File: src/rtl/hit_dispatch_sched_pkg.sv
// Shared definitions for the hit extraction / dispatch slice: lane geometry,
// scheduler state encoding and nucleotide codes.
package hit_dispatch_sched_pkg;

    localparam int NUM_LANES_DEF = 22;
    localparam int ADDR_W_DEF    = 8;
    localparam int LANE_W_DEF    = 5;

    typedef enum logic [1:0] {
        IDLE = 2'd0,
        LOAD = 2'd1,
        SEND = 2'd2
    } sched_state_e;

    typedef enum logic [1:0] {
        NT_A = 2'd0,
        NT_G = 2'd1,
        NT_T = 2'd2,
        NT_C = 2'd3
    } nucleotide_e;

endpackage

File: src/rtl/hit_prio_enc.sv
// Lowest-index-first priority encoder over a lane mask: found flag, binary
// lane index and the one-hot bit to clear. Purely combinational.
module hit_prio_enc
    import hit_dispatch_sched_pkg::*;
#(
    parameter int NUM_LANES = NUM_LANES_DEF,
    parameter int LANE_W    = LANE_W_DEF
) (
    input  logic [NUM_LANES-1:0] mask,
    output logic                 found,
    output logic [LANE_W-1:0]    idx,
    output logic [NUM_LANES-1:0] onehot
);

    // Scan from the top down so the lowest set lane is the last one written.
    always_comb begin
        // NOTE: every output gets a default first so no path leaves it unassigned (no latch).
        found  = 1'b0;
        idx    = '0;
        onehot = '0;
        for (int i = NUM_LANES - 1; i >= 0; i--) begin
            if (mask[i]) begin
                found  = 1'b1;
                idx    = LANE_W'(i);
                onehot = NUM_LANES'(1) << i;
            end
        end
    end

endmodule

File: src/rtl/hit_dispatch_sched.sv
// Captures one batch of parallel hits and drains it one hit per handshake,
// lowest lane first. Define HIT_DISPATCH_STATS_EN for hit/batch counters.
module hit_dispatch_sched
    import hit_dispatch_sched_pkg::*;
#(
    parameter int NUM_LANES = NUM_LANES_DEF,
    parameter int ADDR_W    = ADDR_W_DEF,
    parameter int LANE_W    = LANE_W_DEF
) (
    input  logic                        com_clk,
    input  logic                        reset_n,
    input  logic                        batch_valid,
    output logic                        batch_ready,
    input  logic [NUM_LANES-1:0]        batch_mask,
    input  logic [NUM_LANES*ADDR_W-1:0] batch_q_addr,
    input  logic [NUM_LANES*ADDR_W-1:0] batch_s_addr,
    input  logic [NUM_LANES*ADDR_W-1:0] batch_len,
    output logic                        hit_valid,
    input  logic                        hit_ready,
    output logic [ADDR_W-1:0]           hit_q_addr,
    output logic [ADDR_W-1:0]           hit_s_addr,
    output logic [ADDR_W-1:0]           hit_len,
    output logic [LANE_W-1:0]           hit_lane,
    output logic                        hit_last,
    output logic                        busy
`ifdef HIT_DISPATCH_STATS_EN
    ,
    output logic [15:0]                 stat_hits,
    output logic [15:0]                 stat_batches
`endif
);

    sched_state_e state_q, state_d;

    logic [NUM_LANES-1:0]        pending_q, pending_d;
    logic [NUM_LANES*ADDR_W-1:0] sh_q_addr_q, sh_q_addr_d;
    logic [NUM_LANES*ADDR_W-1:0] sh_s_addr_q, sh_s_addr_d;
    logic [NUM_LANES*ADDR_W-1:0] sh_len_q, sh_len_d;

    logic                 hit_valid_q, hit_valid_d;
    logic                 hit_last_q, hit_last_d;
    logic [ADDR_W-1:0]    hit_q_addr_q, hit_q_addr_d;
    logic [ADDR_W-1:0]    hit_s_addr_q, hit_s_addr_d;
    logic [ADDR_W-1:0]    hit_len_q, hit_len_d;
    logic [LANE_W-1:0]    hit_lane_q, hit_lane_d;

    logic                 enc_found;
    logic [LANE_W-1:0]    enc_idx;
    logic [NUM_LANES-1:0] enc_onehot;
    logic [NUM_LANES-1:0] remaining;
    logic                 accept;
    logic                 handshake;
    logic                 load_hit;

    hit_prio_enc #(
        .NUM_LANES (NUM_LANES),
        .LANE_W    (LANE_W)
    ) u_prio_enc (
        .mask   (pending_q),
        .found  (enc_found),
        .idx    (enc_idx),
        .onehot (enc_onehot)
    );

    assign accept    = batch_valid && (state_q == IDLE);
    assign handshake = hit_valid_q && hit_ready;
    assign remaining = pending_q & ~enc_onehot;
    assign load_hit  = (state_q == LOAD) || ((state_q == SEND) && handshake && enc_found);

    // State register.
    always_ff @(posedge com_clk or negedge reset_n) begin
        if (!reset_n) begin
            // NOTE: sequential state uses non-blocking (<=) so every flop samples pre-edge values.
            state_q <= IDLE;
        end else begin
            state_q <= state_d;
        end
    end

    // Next-state logic.
    always_comb begin
        state_d = state_q;
        case (state_q)
            IDLE:    if (accept && (batch_mask != '0)) state_d = LOAD;
            LOAD:    state_d = SEND;
            SEND:    if (handshake && !enc_found) state_d = IDLE;
            default: state_d = IDLE;
        endcase
    end

    // Output / datapath next values: capture, lane selection, hit presentation.
    always_comb begin
        pending_d    = pending_q;
        sh_q_addr_d  = sh_q_addr_q;
        sh_s_addr_d  = sh_s_addr_q;
        sh_len_d     = sh_len_q;
        hit_valid_d  = hit_valid_q;
        hit_last_d   = hit_last_q;
        hit_q_addr_d = hit_q_addr_q;
        hit_s_addr_d = hit_s_addr_q;
        hit_len_d    = hit_len_q;
        hit_lane_d   = hit_lane_q;

        if (accept) begin
            pending_d   = batch_mask;
            sh_q_addr_d = batch_q_addr;
            sh_s_addr_d = batch_s_addr;
            sh_len_d    = batch_len;
        end

        if (load_hit) begin
            pending_d    = remaining;
            hit_valid_d  = 1'b1;
            hit_last_d   = (remaining == '0);
            hit_q_addr_d = sh_q_addr_q[enc_idx*ADDR_W +: ADDR_W];
            hit_s_addr_d = sh_s_addr_q[enc_idx*ADDR_W +: ADDR_W];
            hit_len_d    = sh_len_q[enc_idx*ADDR_W +: ADDR_W];
            hit_lane_d   = enc_idx;
        end else if ((state_q == SEND) && handshake) begin
            hit_valid_d = 1'b0;
            hit_last_d  = 1'b0;
        end
    end

    always_ff @(posedge com_clk or negedge reset_n) begin
        if (!reset_n) begin
            pending_q    <= '0;
            hit_valid_q  <= 1'b0;
            hit_last_q   <= 1'b0;
            hit_q_addr_q <= '0;
            hit_s_addr_q <= '0;
            hit_len_q    <= '0;
            hit_lane_q   <= '0;
        end else begin
            pending_q    <= pending_d;
            hit_valid_q  <= hit_valid_d;
            hit_last_q   <= hit_last_d;
            hit_q_addr_q <= hit_q_addr_d;
            hit_s_addr_q <= hit_s_addr_d;
            hit_len_q    <= hit_len_d;
            hit_lane_q   <= hit_lane_d;
        end
    end

    // NOTE: shadow fields carry no reset; they are only read for lanes set in pending_q, which is reset.
    always_ff @(posedge com_clk) begin
        sh_q_addr_q <= sh_q_addr_d;
        sh_s_addr_q <= sh_s_addr_d;
        sh_len_q    <= sh_len_d;
    end

    assign batch_ready = (state_q == IDLE);
    assign busy        = (state_q != IDLE);
    assign hit_valid   = hit_valid_q;
    assign hit_last    = hit_last_q;
    assign hit_q_addr  = hit_q_addr_q;
    assign hit_s_addr  = hit_s_addr_q;
    assign hit_len     = hit_len_q;
    assign hit_lane    = hit_lane_q;

`ifdef HIT_DISPATCH_STATS_EN
    logic [15:0] stat_hits_q, stat_hits_d;
    logic [15:0] stat_batches_q, stat_batches_d;

    // Saturating counters: hold at 0xFFFF rather than wrap.
    always_comb begin
        stat_hits_d    = stat_hits_q;
        stat_batches_d = stat_batches_q;
        if (handshake && (stat_hits_q != 16'hFFFF)) begin
            stat_hits_d = stat_hits_q + 16'd1;
        end
        if (accept && (batch_mask != '0) && (stat_batches_q != 16'hFFFF)) begin
            stat_batches_d = stat_batches_q + 16'd1;
        end
    end

    always_ff @(posedge com_clk or negedge reset_n) begin
        if (!reset_n) begin
            stat_hits_q    <= '0;
            stat_batches_q <= '0;
        end else begin
            stat_hits_q    <= stat_hits_d;
            stat_batches_q <= stat_batches_d;
        end
    end

    assign stat_hits    = stat_hits_q;
    assign stat_batches = stat_batches_q;
`endif

endmodule

File: config.mk
export PLATFORM = asap7
export DESIGN_NAME = hit_dispatch_sched
export DESIGN_NICKNAME = d
export VERILOG_FILES = /design/src/rtl/hit_dispatch_sched_pkg.sv /design/src/rtl/hit_prio_enc.sv /design/src/rtl/hit_dispatch_sched.sv
export SDC_FILE = /design/constraint.sdc
export NUM_CORES = 1
export LEC_CHECK = 0
export ABC_AREA = 1
export BUFFER_PORTS_ARGS = -buffer_cell BUFx2_ASAP7_75t_R
export CORE_UTILIZATION = 40
export CORNER = TC
export CTS_CLUSTER_SIZE = 25
export DETAILED_ROUTE_END_ITERATION = 8
export SYNTH_ARGS = -nofsm -noshare
export SYNTH_HDL_FRONTEND = slang
export SYNTH_HIERARCHICAL = 1
export SYNTH_MINIMUM_KEEP_SIZE = 0
export SYNTH_SLANG_ARGS = --single-unit
File: constraint.sdc
# times in ps, capacitances in fF
create_clock -name com_clk -period 470 [get_ports com_clk]
set_input_delay 141 -clock com_clk [delete_from_list [all_inputs] [get_ports com_clk]]
set_output_delay 141 -clock com_clk [all_outputs]
set_load 3 [all_outputs]
Word level (Yosys, flattened, before mapping). Cells that the tools add are included.

Word-level logic and storage cells: 109. Input port bits: 554. Register bits after elaboration: 583.

Reductions and logical operators: 15. Shifts and indexed selects: 3. Equality and inequality tests: 4. Mux-type cells: 74. Bitwise logic cells: 2.

Operators by type and width (number): $mux 22 (24); $shiftx 176x9->8 (3); $mux 5 (22); $mux 1 (25); $and 22x22->22 (1); $logic_not 22->1 (1); $not 22->22 (1); $reduce_bool 22->1 (1); $logic_and 1x1->1 (6); $pmux 2 s3 (1); $reduce_bool 2->1 (3); $mux 2 (2); $eq 2x1->1 const B (1); $eq 2x2->1 const B (1); $logic_not 2->1 (1); $ne 2x1->1 const B (1); $ne 2x2->1 const B (1); $reduce_and 2->1 (1); $logic_not 1->1 (1); $logic_or 1x1->1 (1).

Longest topological paths before layout. Gate-level depths: netlist of run 1.

Word-level depth: 26. Mapped depth: 19.

By module. Netlist of run 1, hierarchy kept.

By module, submodules not included: hit_dispatch_sched (area an instance 418.388 um^2, times used 1, cells an instance 3263); hit_prio_enc (area an instance 9.229 um^2, times used 1, cells an instance 102).

Least setup slack after synthesis of run 1. OpenSTA, ideal clock, no wires.

Kind: flip-flop to flip-flop. Start: reg pending_q[0]. End: reg hit_s_addr_q[5], in the netlist hit_s_addr[5]. Path slack: 64.4 ps. Path buffers: 2. Cell stages (with the launch flop): 17. Arrival: 382.3 ps. Library setup time: 23.3 ps. Clock period less this slack: 405.6 ps. Cells stage by stage: DFFASRHQNx1 > INVx1 > INVx3 > NAND2x2 > INVx4 > NAND2x2 > INVx4 > AND2x4 > INVx1 > NOR2x1 > BUFx3 > INVx2 > NAND2x1 > BUFx3 > AOI21x1 > AOI21x1 > AOI21x1.

RTL lines: from (decl) (line hit_dispatch_sched.sv:35) `logic [NUM_LANES-1:0] pending_q, pending_d;`; from (signal assigned) (line hit_dispatch_sched.sv:135) `pending_q <= pending_d;`; $mux 5 (line hit_prio_enc.sv:22) `if (mask[i]) begin`; named net enc_idx[3] (line hit_dispatch_sched.sv:48) `logic [LANE_W-1:0] enc_idx;`; $shiftx 176x9->8 (line hit_dispatch_sched.sv:116) `hit_s_addr_d = sh_s_addr_q[enc_idx*ADDR_W +: ADDR_W];`; to (signal assigned) (line hit_dispatch_sched.sv:139) `hit_s_addr_q <= hit_s_addr_d;`; to (decl) (line hit_dispatch_sched.sv:43) `logic [ADDR_W-1:0] hit_s_addr_q, hit_s_addr_d;`.

The timed path passes the listed nets, and every way through them passes these cells. A chain may end at the register's enable or synchronous reset.

Worst setup path in the final report of run 1.
Start: reg pending_q[1]. End: reg hit_q_addr_q[6], in the netlist hit_q_addr[6].

Word-level cells in the longest chain between the ends: 4.

RTL lines: $mux 1 (2 in a row) (line hit_prio_enc.sv:22); named net enc_found (line hit_dispatch_sched.sv:47) `logic enc_found;`; $logic_and 1x1->1 (line hit_dispatch_sched.sv:68) `assign load_hit = (state_q == LOAD) || ((state_q == SEND) && handshake && enc_found);`; $logic_or 1x1->1 (line hit_dispatch_sched.sv:68); to (signal assigned) (line hit_dispatch_sched.sv:138) `hit_q_addr_q <= hit_q_addr_d;`; to (decl) (line hit_dispatch_sched.sv:42) `logic [ADDR_W-1:0] hit_q_addr_q, hit_q_addr_d;`.

The timed path passes the listed nets, and every way through them passes these cells.

==> results of run 1 <==
[layer usage]
layer	wire (um)	up-vias	share of wire	global-route usage
M5	535	6	0.042	0.0312
M1	-	11967	-	-
M7	0	-	0	0
M3	5580	1686	0.44	0.229
M6	2	0	0.00016	0
M2	5370	16792	0.42	0.310
M4	1300	390	0.10	0.0408
[flip-flops by register name, summed over array words and instances, names as in the netlist]
| signal | count |
|---|---|
| sh_len_q | 176 |
| sh_q_addr_q | 176 |
| sh_s_addr_q | 176 |
| pending_q | 22 |
| hit_len | 8 |
| hit_q_addr | 8 |
| hit_s_addr | 8 |
| hit_lane | 5 |
| state_q | 2 |
| hit_last | 1 |
| hit_valid | 1 |
[cells in the final DEF, fill, tap and decap left out, types with 31 or more instances in the layout]
cell,Yosys,final
BUFx2,145,588
AND2x2,267,267
OAI21x1,343,343
NOR2x1,712,712
AO21x1,563,562
BUFx6f,7,60
OR3x1,31,31
TIEHIx1,1,55
INVx1,246,238
AND3x1,33,32
AOI21x1,141,141
DFFHQNx1,528,528
NAND2x1,64,64
BUFx16f,0,32
DFFASRHQNx1,55,55
AOI211x1,49,49
BUFx3,84,52
[cell families (layout without fill, tap and decap cells)]
family / count (synthesis) / count (layout) / synth area share
buffers and inverters: 504 / 1040 / 0.0747
and+or+nand+nor: 1166 / 1166 / 0.245
DFF: 583 / 583 / 0.409
other: 1 / 55 / 0.000102
AOI/OAI and AO/OA: 1111 / 1111 / 0.271
[area by class of cell]
type | instances | share of cell area
multi-input combinational | 2277 | 0.446
timing repair inverter | 1 | 0.000176
tie | 55 | 0.00485
clock buffer | 52 | 0.0303
inverter | 260 | 0.0242
tap | 301 | 0.0177
timing repair buffer | 715 | 0.121
sequential | 583 | 0.353
clock inverter | 12 | 0.00335
[through the flow]
stage | worst slack [ps] | util | cells | instance area (um^2) | hold slack, ps
floorplan | 64.4 | - | 3419 | 430 | 69.1
global placement | 12.2 | 0.451 | 4180 | 477 | 70.2
detailed placement | 8.57 | 0.451 | 4180 | 477 | 70.3
CTS | 6.86 | 0.467 | 4244 | 494 | 51.3
global route | 2.70 | 0.468 | 4256 | 496 | 50.4
finish | 8.33 | 0.468 | 4256 | 496 | 59.4
[Yosys cell counts (6+ instances only)]
master,n,area (um^2)
NOR2x1,712,62.3
AO21x1,563,49.3
DFFHQNx1,528,154
OAI21x1,343,40.0
AND2x2,267,23.4
INVx1,246,10.8
BUFx2,145,10.6
AOI21x1,141,16.4
BUFx3,84,7.35
NAND2x1,64,5.60
DFFASRHQNx1,55,20.8
AOI211x1,49,8.57
AND3x1,33,2.89
OR3x1,31,2.71
NAND3x1,26,4.17
OA21x2,13,1.33
BUFx6f,7,1.02
NAND2x2,7,1.02
OR2x2,7,0.612
INVx2,6,0.350
OR4x1,6,0.612
[worst paths after layout]
kind / from / end / slack [ps] / cells past startpoint
max: pending_q[1] / hit_q_addr[6] / 8 / 15
min: batch_q_addr[28] / sh_q_addr_q[28] / 59 / 2
max reg2reg: pending_q[1] / hit_q_addr[6] / 8 / 15
min reg2reg: hit_lane[1] / hit_lane[1] / 70 / 2
max in group asynchronous: reset_n / pending_q[18] / 309 / 2
min in group asynchronous: reset_n / pending_q[14] / 61 / 1
[repair_timing]
item                       4_1_cts  5_1_grt
setup endpoints to repair        0       24
hold buffers                     0        0
gates resized for setup          0       14
setup buffers                    0        9
==> flow_summary.yaml, run 1 <==
critical_path:
  crit_path_start_kind: "flip-flop"
  cp_cell_sequence: "INVx2 > INVx5 > NAND2x2 > INVx4 > NAND2x2 > INVx4 > AND2x4 > NAND2x2 > INVx2 > NAND2x1 > AO21x2 > NAND2x2 > BUFx10 > AOI21x1 > AOI21x1"
  cp.arrival_ps: 548
  max_stage_delay_ps: 73
  cp_top_family: "simple AND/OR/NAND/NOR gates"
  worst_path_most_repeated_cell: "NAND2x2"
  cp_num_buf_inv: 6
  worstPathRequired_ps: 556
  cp_slowest_cell: "DFFASRHQNx1"
  end_kind: "flip-flop"
  cp_max_fo: 53
  path_class: "reg2reg"
sta:
  setup_violations: 0
  slew_headroom: 0.305
  tightestPinTransition_ps: 222
  period_share: 0.982
  maxSlewViolCount: 0
  fin_tns_setup_ps: 0
  fmax_ghz: 2.17
  fin_skew_ps: 10.1
  hold_viol_final: 0
  min_period_ps: 462
  rsz0062_at_grt: "no"
layout:
  drive_gt1_frac: 0.280
  num_antenna_cells: 0
  fillers: 5693
  layout.area.seq_um2: 175
  area.growth.synth_to_final_pct: 15.9
  multi_input_area_um2: 221
  nets: 4483
logic_synthesis:
  ys_warn_count: 33
  avgSynthCellArea_um2: 0.127
  synth_cell_types: 37
  ys_async_sr_fraction: 0.0943
  synth_area_um2: 428
  syn_inst: 3365
  synth-seq-cells: 583
  synthFlopType: "DFFHQNx1"
  ys_seq_area_frac: 0.409
placement:
  numPortBuffers: 586
  hpwlAfterDp_um: 10100
  gp_congestion: 0.601
clock_network:
  htree_levels: 2
  cts.path.max_buffers: 3
  clk_latency_ps: 100
  cts_buffers: 36
  cts_tree: "done"
  clk_pin_slew_ps: 19
  root_buffer: "BUFx8"
  clkSinkCount: 583
worst_hold_path:
  min_path_type: "in2reg"
floorplanning:
  die_area_um2: 1200
  num_rows: 120
  die_x_um: 34.7
  initial_core_util: 0.404
  fp.dieH_um: 34.7
  coreArea_um2: 1060
  ios: 587
detailed_routing:
  vias: 30841
  drc: 0
  wl_per_cell_um: 3.00
  first_iter_violations: 816
  first_pass_iters: 4
  drt_wl_total_um: 12800
  vias_per_cell: 7.25
  postRouteAntennaNets: 0
global_route:
  grt_overflow: 0
  track_usage: 0.124
  grt_max_degree: 110
  grt_pass1_vias: 27827
  grt_pass1_wl_um: 17800
run_status:
  outcome: "finished, final reports clean"
job:
  drv_cap: 0
Power of run 1 is left out: the tool's default activity adds up to more than one toggle a clock period on the data nets, which glitch-free logic cannot reach.
==> run 2, diff against run 1 <==
--- a/config.mk
+++ b/config.mk
@@ -11,6 +11,7 @@
 export CORNER = TC
 export CTS_CLUSTER_SIZE = 25
 export DETAILED_ROUTE_END_ITERATION = 8
+export HOLD_SLACK_MARGIN = 6.0
 export SYNTH_ARGS = -nofsm -noshare
 export SYNTH_HDL_FRONTEND = slang
 export SYNTH_HIERARCHICAL = 1
==> constraint.sdc (replaced) <==
# times in ps, capacitances in fF
create_clock -name com_clk -period 530 [get_ports com_clk]
set_input_delay 159 -clock com_clk [delete_from_list [all_inputs] [get_ports com_clk]]
set_output_delay 159 -clock com_clk [all_outputs]
set_load 3 [all_outputs]
==> run 2 against run 1 <==
  * Sequential share of layout area is 0.39 points higher
  * Final cell count is 0.96% lower
  * Critical path type unchanged
  * Clock-buffer cell count is 2 higher
  * Sequential cell count stayed put
  * First-iteration DRC count is 6.9% lower
  * Cell area is 1.1% lower
==> flow_summary.yaml, run 2 (synthesis results as in run 1) <==
clock_network:
  cts_resized: 0
  clk_latency_ps: 102
  clkSinkCount: 583
  cts_tree: "done"
  cts_setup_buffers: 0
  root_buffer: "BUFx8"
  hold_buffers: 0
  cts.path.max_buffers: 3
  htree_levels: 2
  clk_pin_slew_ps: 16
  cts_buffers: 36
sta:
  maxSlewViolCount: 0
  fin_skew_ps: 11.2
  min_period_ps: 511
  hold_viol_final: 0
  fin_tns_setup_ps: 0
  slew_headroom: 0.326
  setup_violations: 0
  period_share: 0.963
  tightestPinTransition_ps: 216
  rsz0062_at_grt: "no"
  fmax_ghz: 1.96
global_route:
  track_usage: 0.123
  grt_overflow: 0
  grt_pass1_wl_um: 17600
  grt_pass1_vias: 27376
  grt_max_degree: 97
floorplanning:
  ios: 587
  coreArea_um2: 1060
  fp.dieH_um: 34.7
  die_x_um: 34.7
  num_rows: 120
  die_area_um2: 1200
  initial_core_util: 0.404
detailed_routing:
  first_pass_iters: 4
  drc: 0
  routed-wl-m3_um: 5510
  vias: 30671
  drt_wl_total_um: 12600
  vias_per_cell: 7.28
  m4_length_um: 1300
  wl_per_cell_um: 3.00
  m2_length_um: 5230
  first_iter_violations: 760
  postRouteAntennaNets: 0
critical_path:
  reg2reg_depth: 15
  cp_cell_sequence: "INVx1 > INVx1 > NAND2x1 > AO21x1 > AOI21x1 > NOR2x1 > OAI21x1 > AOI21x1 > BUFx6f > BUFx6f > AOI211x1 > NOR2x1 > NOR2x1 > OAI21x1 > AOI21x1"
  cp_slowest_cell: "DFFASRHQNx1"
  worstPathRequired_ps: 604
  rr_endpoint: "hit_len[7]"
  regToRegStartpoint: "pending_q[15]"
  cp_max_fo: 41
  cp.arrival_ps: 585
  crit_path_start_kind: "flip-flop"
  max_stage_delay_ps: 61
  end_kind: "flip-flop"
  r2r_slack_ps: 19
  path_class: "reg2reg"
worst_hold_path:
  hold-path-endpoint: "hit_lane[1]"
  holdPathStages: 2
  hold_path.startpoint: "hit_lane[1]"
  min_path_type: "reg2reg"
layout:
  area.growth.synth_to_final_pct: 14.7
  final_cell_mix: "712 x NOR2x1, 589 x BUFx2, 563 x AO21x1"
  final_common_cell: "NOR2x1"
  nets: 4440
  drive_gt1_frac: 0.271
  top_regs: "sh_len_q (176), sh_q_addr_q (176), sh_s_addr_q (176)"
  num_antenna_cells: 0
placement:
  gp_congestion: 0.605
  numPortBuffers: 586
  hpwlAfterDp_um: 9920
run_status:
  outcome: "finished, final reports clean"
job:
  drv_cap: 0
[run 2: layout make-up]
cell class              instances  area (um^2)
fillers                      5710          568
multi-input cells            2277          221
flip-flops and latches        583          175
repair buffers                673         54.1
clock buffers                  54         15.6
inverters                     260         11.9
well taps                     301         8.78
tie cells                      55         2.41
clock inverters                12         1.81
[run 2: worst max path at each step]
stage / from / endpoint / cells past startpoint
floorplan: pending_q[0] / hit_s_addr[5] / 16
global placement: pending_q[15] / hit_len[4] / 17
detailed placement: pending_q[15] / hit_len[4] / 17
CTS: pending_q[15] / hit_q_addr[2] / 17
global route: pending_q[15] / hit_len[7] / 15
finish: pending_q[15] / hit_len[7] / 15
[run 2: per-stage QoR]
stage / util / instances / area, um^2 / worst slack [ps] / hold WS, ps
2_1_floorplan: - / 3419 / 430 / 124 / 69.1
3_3_place_gp: 0.447 / 4149 / 473 / 55.1 / 70.1
3_5_place_dp: 0.447 / 4149 / 473 / 55.0 / 70.4
4_1_cts: 0.463 / 4215 / 490 / 52.9 / 68.0
5_1_grt: 0.463 / 4215 / 490 / 10.1 / 68.5
6_report: 0.463 / 4215 / 490 / 19.4 / 70.3
[run 2: critical path, delay by kind of cell (launching register included)]
family                 cells  cell delay [ps]
flip-flops                 1               61
AND/OR/NAND/NOR            4               83
AO/OA/AOI/OAI              7              158
buffers and inverters      4              129
[run 2: metal layers]
metal / GRT usage / part of all wire / vias to the layer above
M7: 0 / 0 / -
M6: 0 / 0.000079 / 0
M3: 0.226 / 0.44 / 1702
M4: 0.0403 / 0.10 / 394
M2: 0.302 / 0.41 / 16690
M5: 0.0361 / 0.048 / 2
M1: - / - / 11883
Power of run 2 is left out for the same reason.
==> run 3, diff against run 2 <==
--- a/config.mk
+++ b/config.mk
@@ -5,7 +5,6 @@
 export SDC_FILE = /design/constraint.sdc
 export NUM_CORES = 1
 export LEC_CHECK = 0
-export ABC_AREA = 1
 export BUFFER_PORTS_ARGS = -buffer_cell BUFx2_ASAP7_75t_R
 export CORE_UTILIZATION = 40
 export CORNER = TC
==> run 3 against run 2 <==
  * Non-clock buffer count is 27 lower
  * Clock-buffer cell count unchanged
  * Cell area down 10%
  * Register-to-register slack got worse by 10 ps
  * Synthesized cell count is 15% lower
  * Sequential cell count did not move
  * Critical path type unchanged
==> flow_summary.yaml, run 3 <==
run_status:
  outcome: "finished, final reports clean"
clock_network:
  cts_tree: "done"
  root_buffer: "BUFx8"
  hold_buffers: 0
  clk_pin_slew_ps: 18
  cts_buffers: 34
  clkSinkCount: 583
  clk_latency_ps: 97
  cts.path.max_buffers: 3
  htree_levels: 2
worst_hold_path:
  holdPathStages: 2
  hold_path.startpoint: "hit_last"
  hold-path-endpoint: "hit_last"
  min_path_type: "reg2reg"
detailed_routing:
  vias_per_cell: 7.70
  wl_per_cell_um: 3.18
  vias: 28462
  postRouteAntennaNets: 0
  first_pass_iters: 4
  first_iter_violations: 933
  drc: 0
  drt_wl_total_um: 11700
logic_synthesis:
  ys_seq_area_frac: 0.457
  synth_area_leaders: "DFFHQNx1 40%, AO21x1 18%, NOR2x1 12%"
  synthFlopType: "DFFHQNx1"
  synth_area_um2: 382
  avgSynthCellArea_um2: 0.133
  synth-seq-cells: 583
  ys_async_sr_fraction: 0.0943
  synth_largest_area_cell: "DFFHQNx1"
  syn_inst: 2875
  ys_warn_count: 33
  netlist.area_leader.share: 0.403
  synthMostInstantiatedCell: "AO21x1"
  synth_cell_types: 38
  synthTopCellsByCount: "777 x AO21x1, 537 x NOR2x1, 528 x DFFHQNx1"
floorplanning:
  coreArea_um2: 951
  num_rows: 114
  fp.dieH_um: 32.9
  die_x_um: 32.9
  die_area_um2: 1080
  initial_core_util: 0.402
  ios: 587
sta:
  maxSlewViolCount: 0
  setup_violations: 0
  rsz0062_at_grt: "no"
  fmax_ghz: 1.92
  tightestPinTransition_ps: 205
  hold_viol_final: 0
  fin_tns_setup_ps: 0
  slew_headroom: 0.358
  fin_skew_ps: 10.3
  period_share: 0.983
  min_period_ps: 521
layout:
  fillers: 4859
  final_cell_mix: "777 x AO21x1, 589 x BUFx2, 537 x NOR2x1"
  num_antenna_cells: 0
  final_common_cell: "AO21x1"
  drive_gt1_frac: 0.310
  top_regs: "sh_len_q (176), sh_q_addr_q (176), sh_s_addr_q (176)"
  area.growth.synth_to_final_pct: 15.3
  nets: 3937
critical_path:
  end_kind: "flip-flop"
  regToRegStartpoint: "pending_q[2]"
  r2r_slack_ps: 9
  rr_endpoint: "hit_len[5]"
  reg2reg_depth: 13
  cp.arrival_ps: 595
  cp_max_fo: 28
  crit_path_start_kind: "flip-flop"
  worstPathRequired_ps: 604
  path_class: "reg2reg"
global_route:
  grt_max_degree: 112
  grt_pass1_wl_um: 16500
  track_usage: 0.125
  grt_overflow: 0
  grt_pass1_vias: 25913
placement:
  numPortBuffers: 586
  hpwlAfterDp_um: 9010
  gp_congestion: 0.603
job:
  drv_cap: 0
run 3: cell count changes in the layout (fill, tap and decap cells not counted), moves of 26 or more:
cell	delta
OAI21x1	-296
AOI21x1	-140
OAI22x1	+36
AO32x1	+47
AND2x2	-37
AO21x1	+214
NAND3x1	-26
AOI211x1	-47
NOR2x1	-175
INVx1	-143
BUFx6f	-27
run 3: worst max-delay path by stage:
| stage | from | endpoint | slack [ps] | cells past startpoint |
|---|---|---|---|---|
| 2_1_floorplan | pending_q[2] | hit_q_addr[7] | 108 | 13 |
| 3_3_place_gp | pending_q[12] | hit_s_addr[6] | 9 | 13 |
| 3_5_place_dp | pending_q[12] | hit_s_addr[6] | 7 | 13 |
| 4_1_cts | pending_q[12] | hit_s_addr[6] | 3 | 13 |
| 5_1_grt | pending_q[2] | hit_len[5] | 1 | 13 |
| 6_report | pending_q[2] | hit_len[5] | 9 | 13 |
run 3: logic make-up (layout without fill, tap and decap cells):
kind of cell | Yosys count | count (layout) | share of synthesized area
other | 1 | 55 | 0.000114
flip-flops | 583 | 583 | 0.457
AND/OR/NAND/NOR | 919 | 919 | 0.212
buffers and inverters | 332 | 812 | 0.0608
AO/OA/AOI/OAI | 1040 | 1040 | 0.270
run 3: cell type report:
class	instances	area [um^2]	area share
tap	286	8.34	0.0189
tie	55	2.41	0.00545
multi-input combinational	1959	184	0.418
inverter	104	4.67	0.0106
sequential	583	175	0.396
clock inverter	8	0.948	0.00215
clock buffer	54	14.7	0.0332
timing repair buffer	646	50.9	0.115
run 3: worst max-delay path, stage by stage (launching register included):
cell	delay (ps)
DFFASRHQNx1	65
INVx1	29
INVx1	21
OA211x2	40
OA211x2	38
AO221x2	43
BUFx3	29
BUFx3	25
BUFx6f	24
AND2x2	31
AO21x1	22
AO222x2	49
OAI22x1	24
AO221x2	41
run 3: repair_timing:
item	in CTS	in global routing
setup buffers	0	2
gates resized for setup	0	1
setup endpoints to repair	0	23
run 3: layer usage:
metal,GRT usage,vias up,routed length [um],part of all wire
M1,-,10739,-,-
M5,0.0282,2,456,0.039
M6,0,0,0,0
M2,0.299,15392,4610,0.39
M4,0.0428,377,1330,0.11
M7,0,-,0,0
M3,0.244,1952,5340,0.46
run 3: through the flow:
step | cell area (um^2) | hold slack [ps] | util | instances | setup WS (ps)
global route | 441 | 66.0 | 0.464 | 3695 | 1.24
detailed placement | 425 | 67.0 | 0.447 | 3631 | 6.82
global placement | 425 | 67.6 | 0.447 | 3631 | 9.44
CTS | 441 | 66.2 | 0.464 | 3693 | 2.60
finish | 441 | 67.2 | 0.464 | 3695 | 9.12
floorplan | 385 | 64.7 | - | 2929 | 108
Power of run 3 is left out for the same reason.
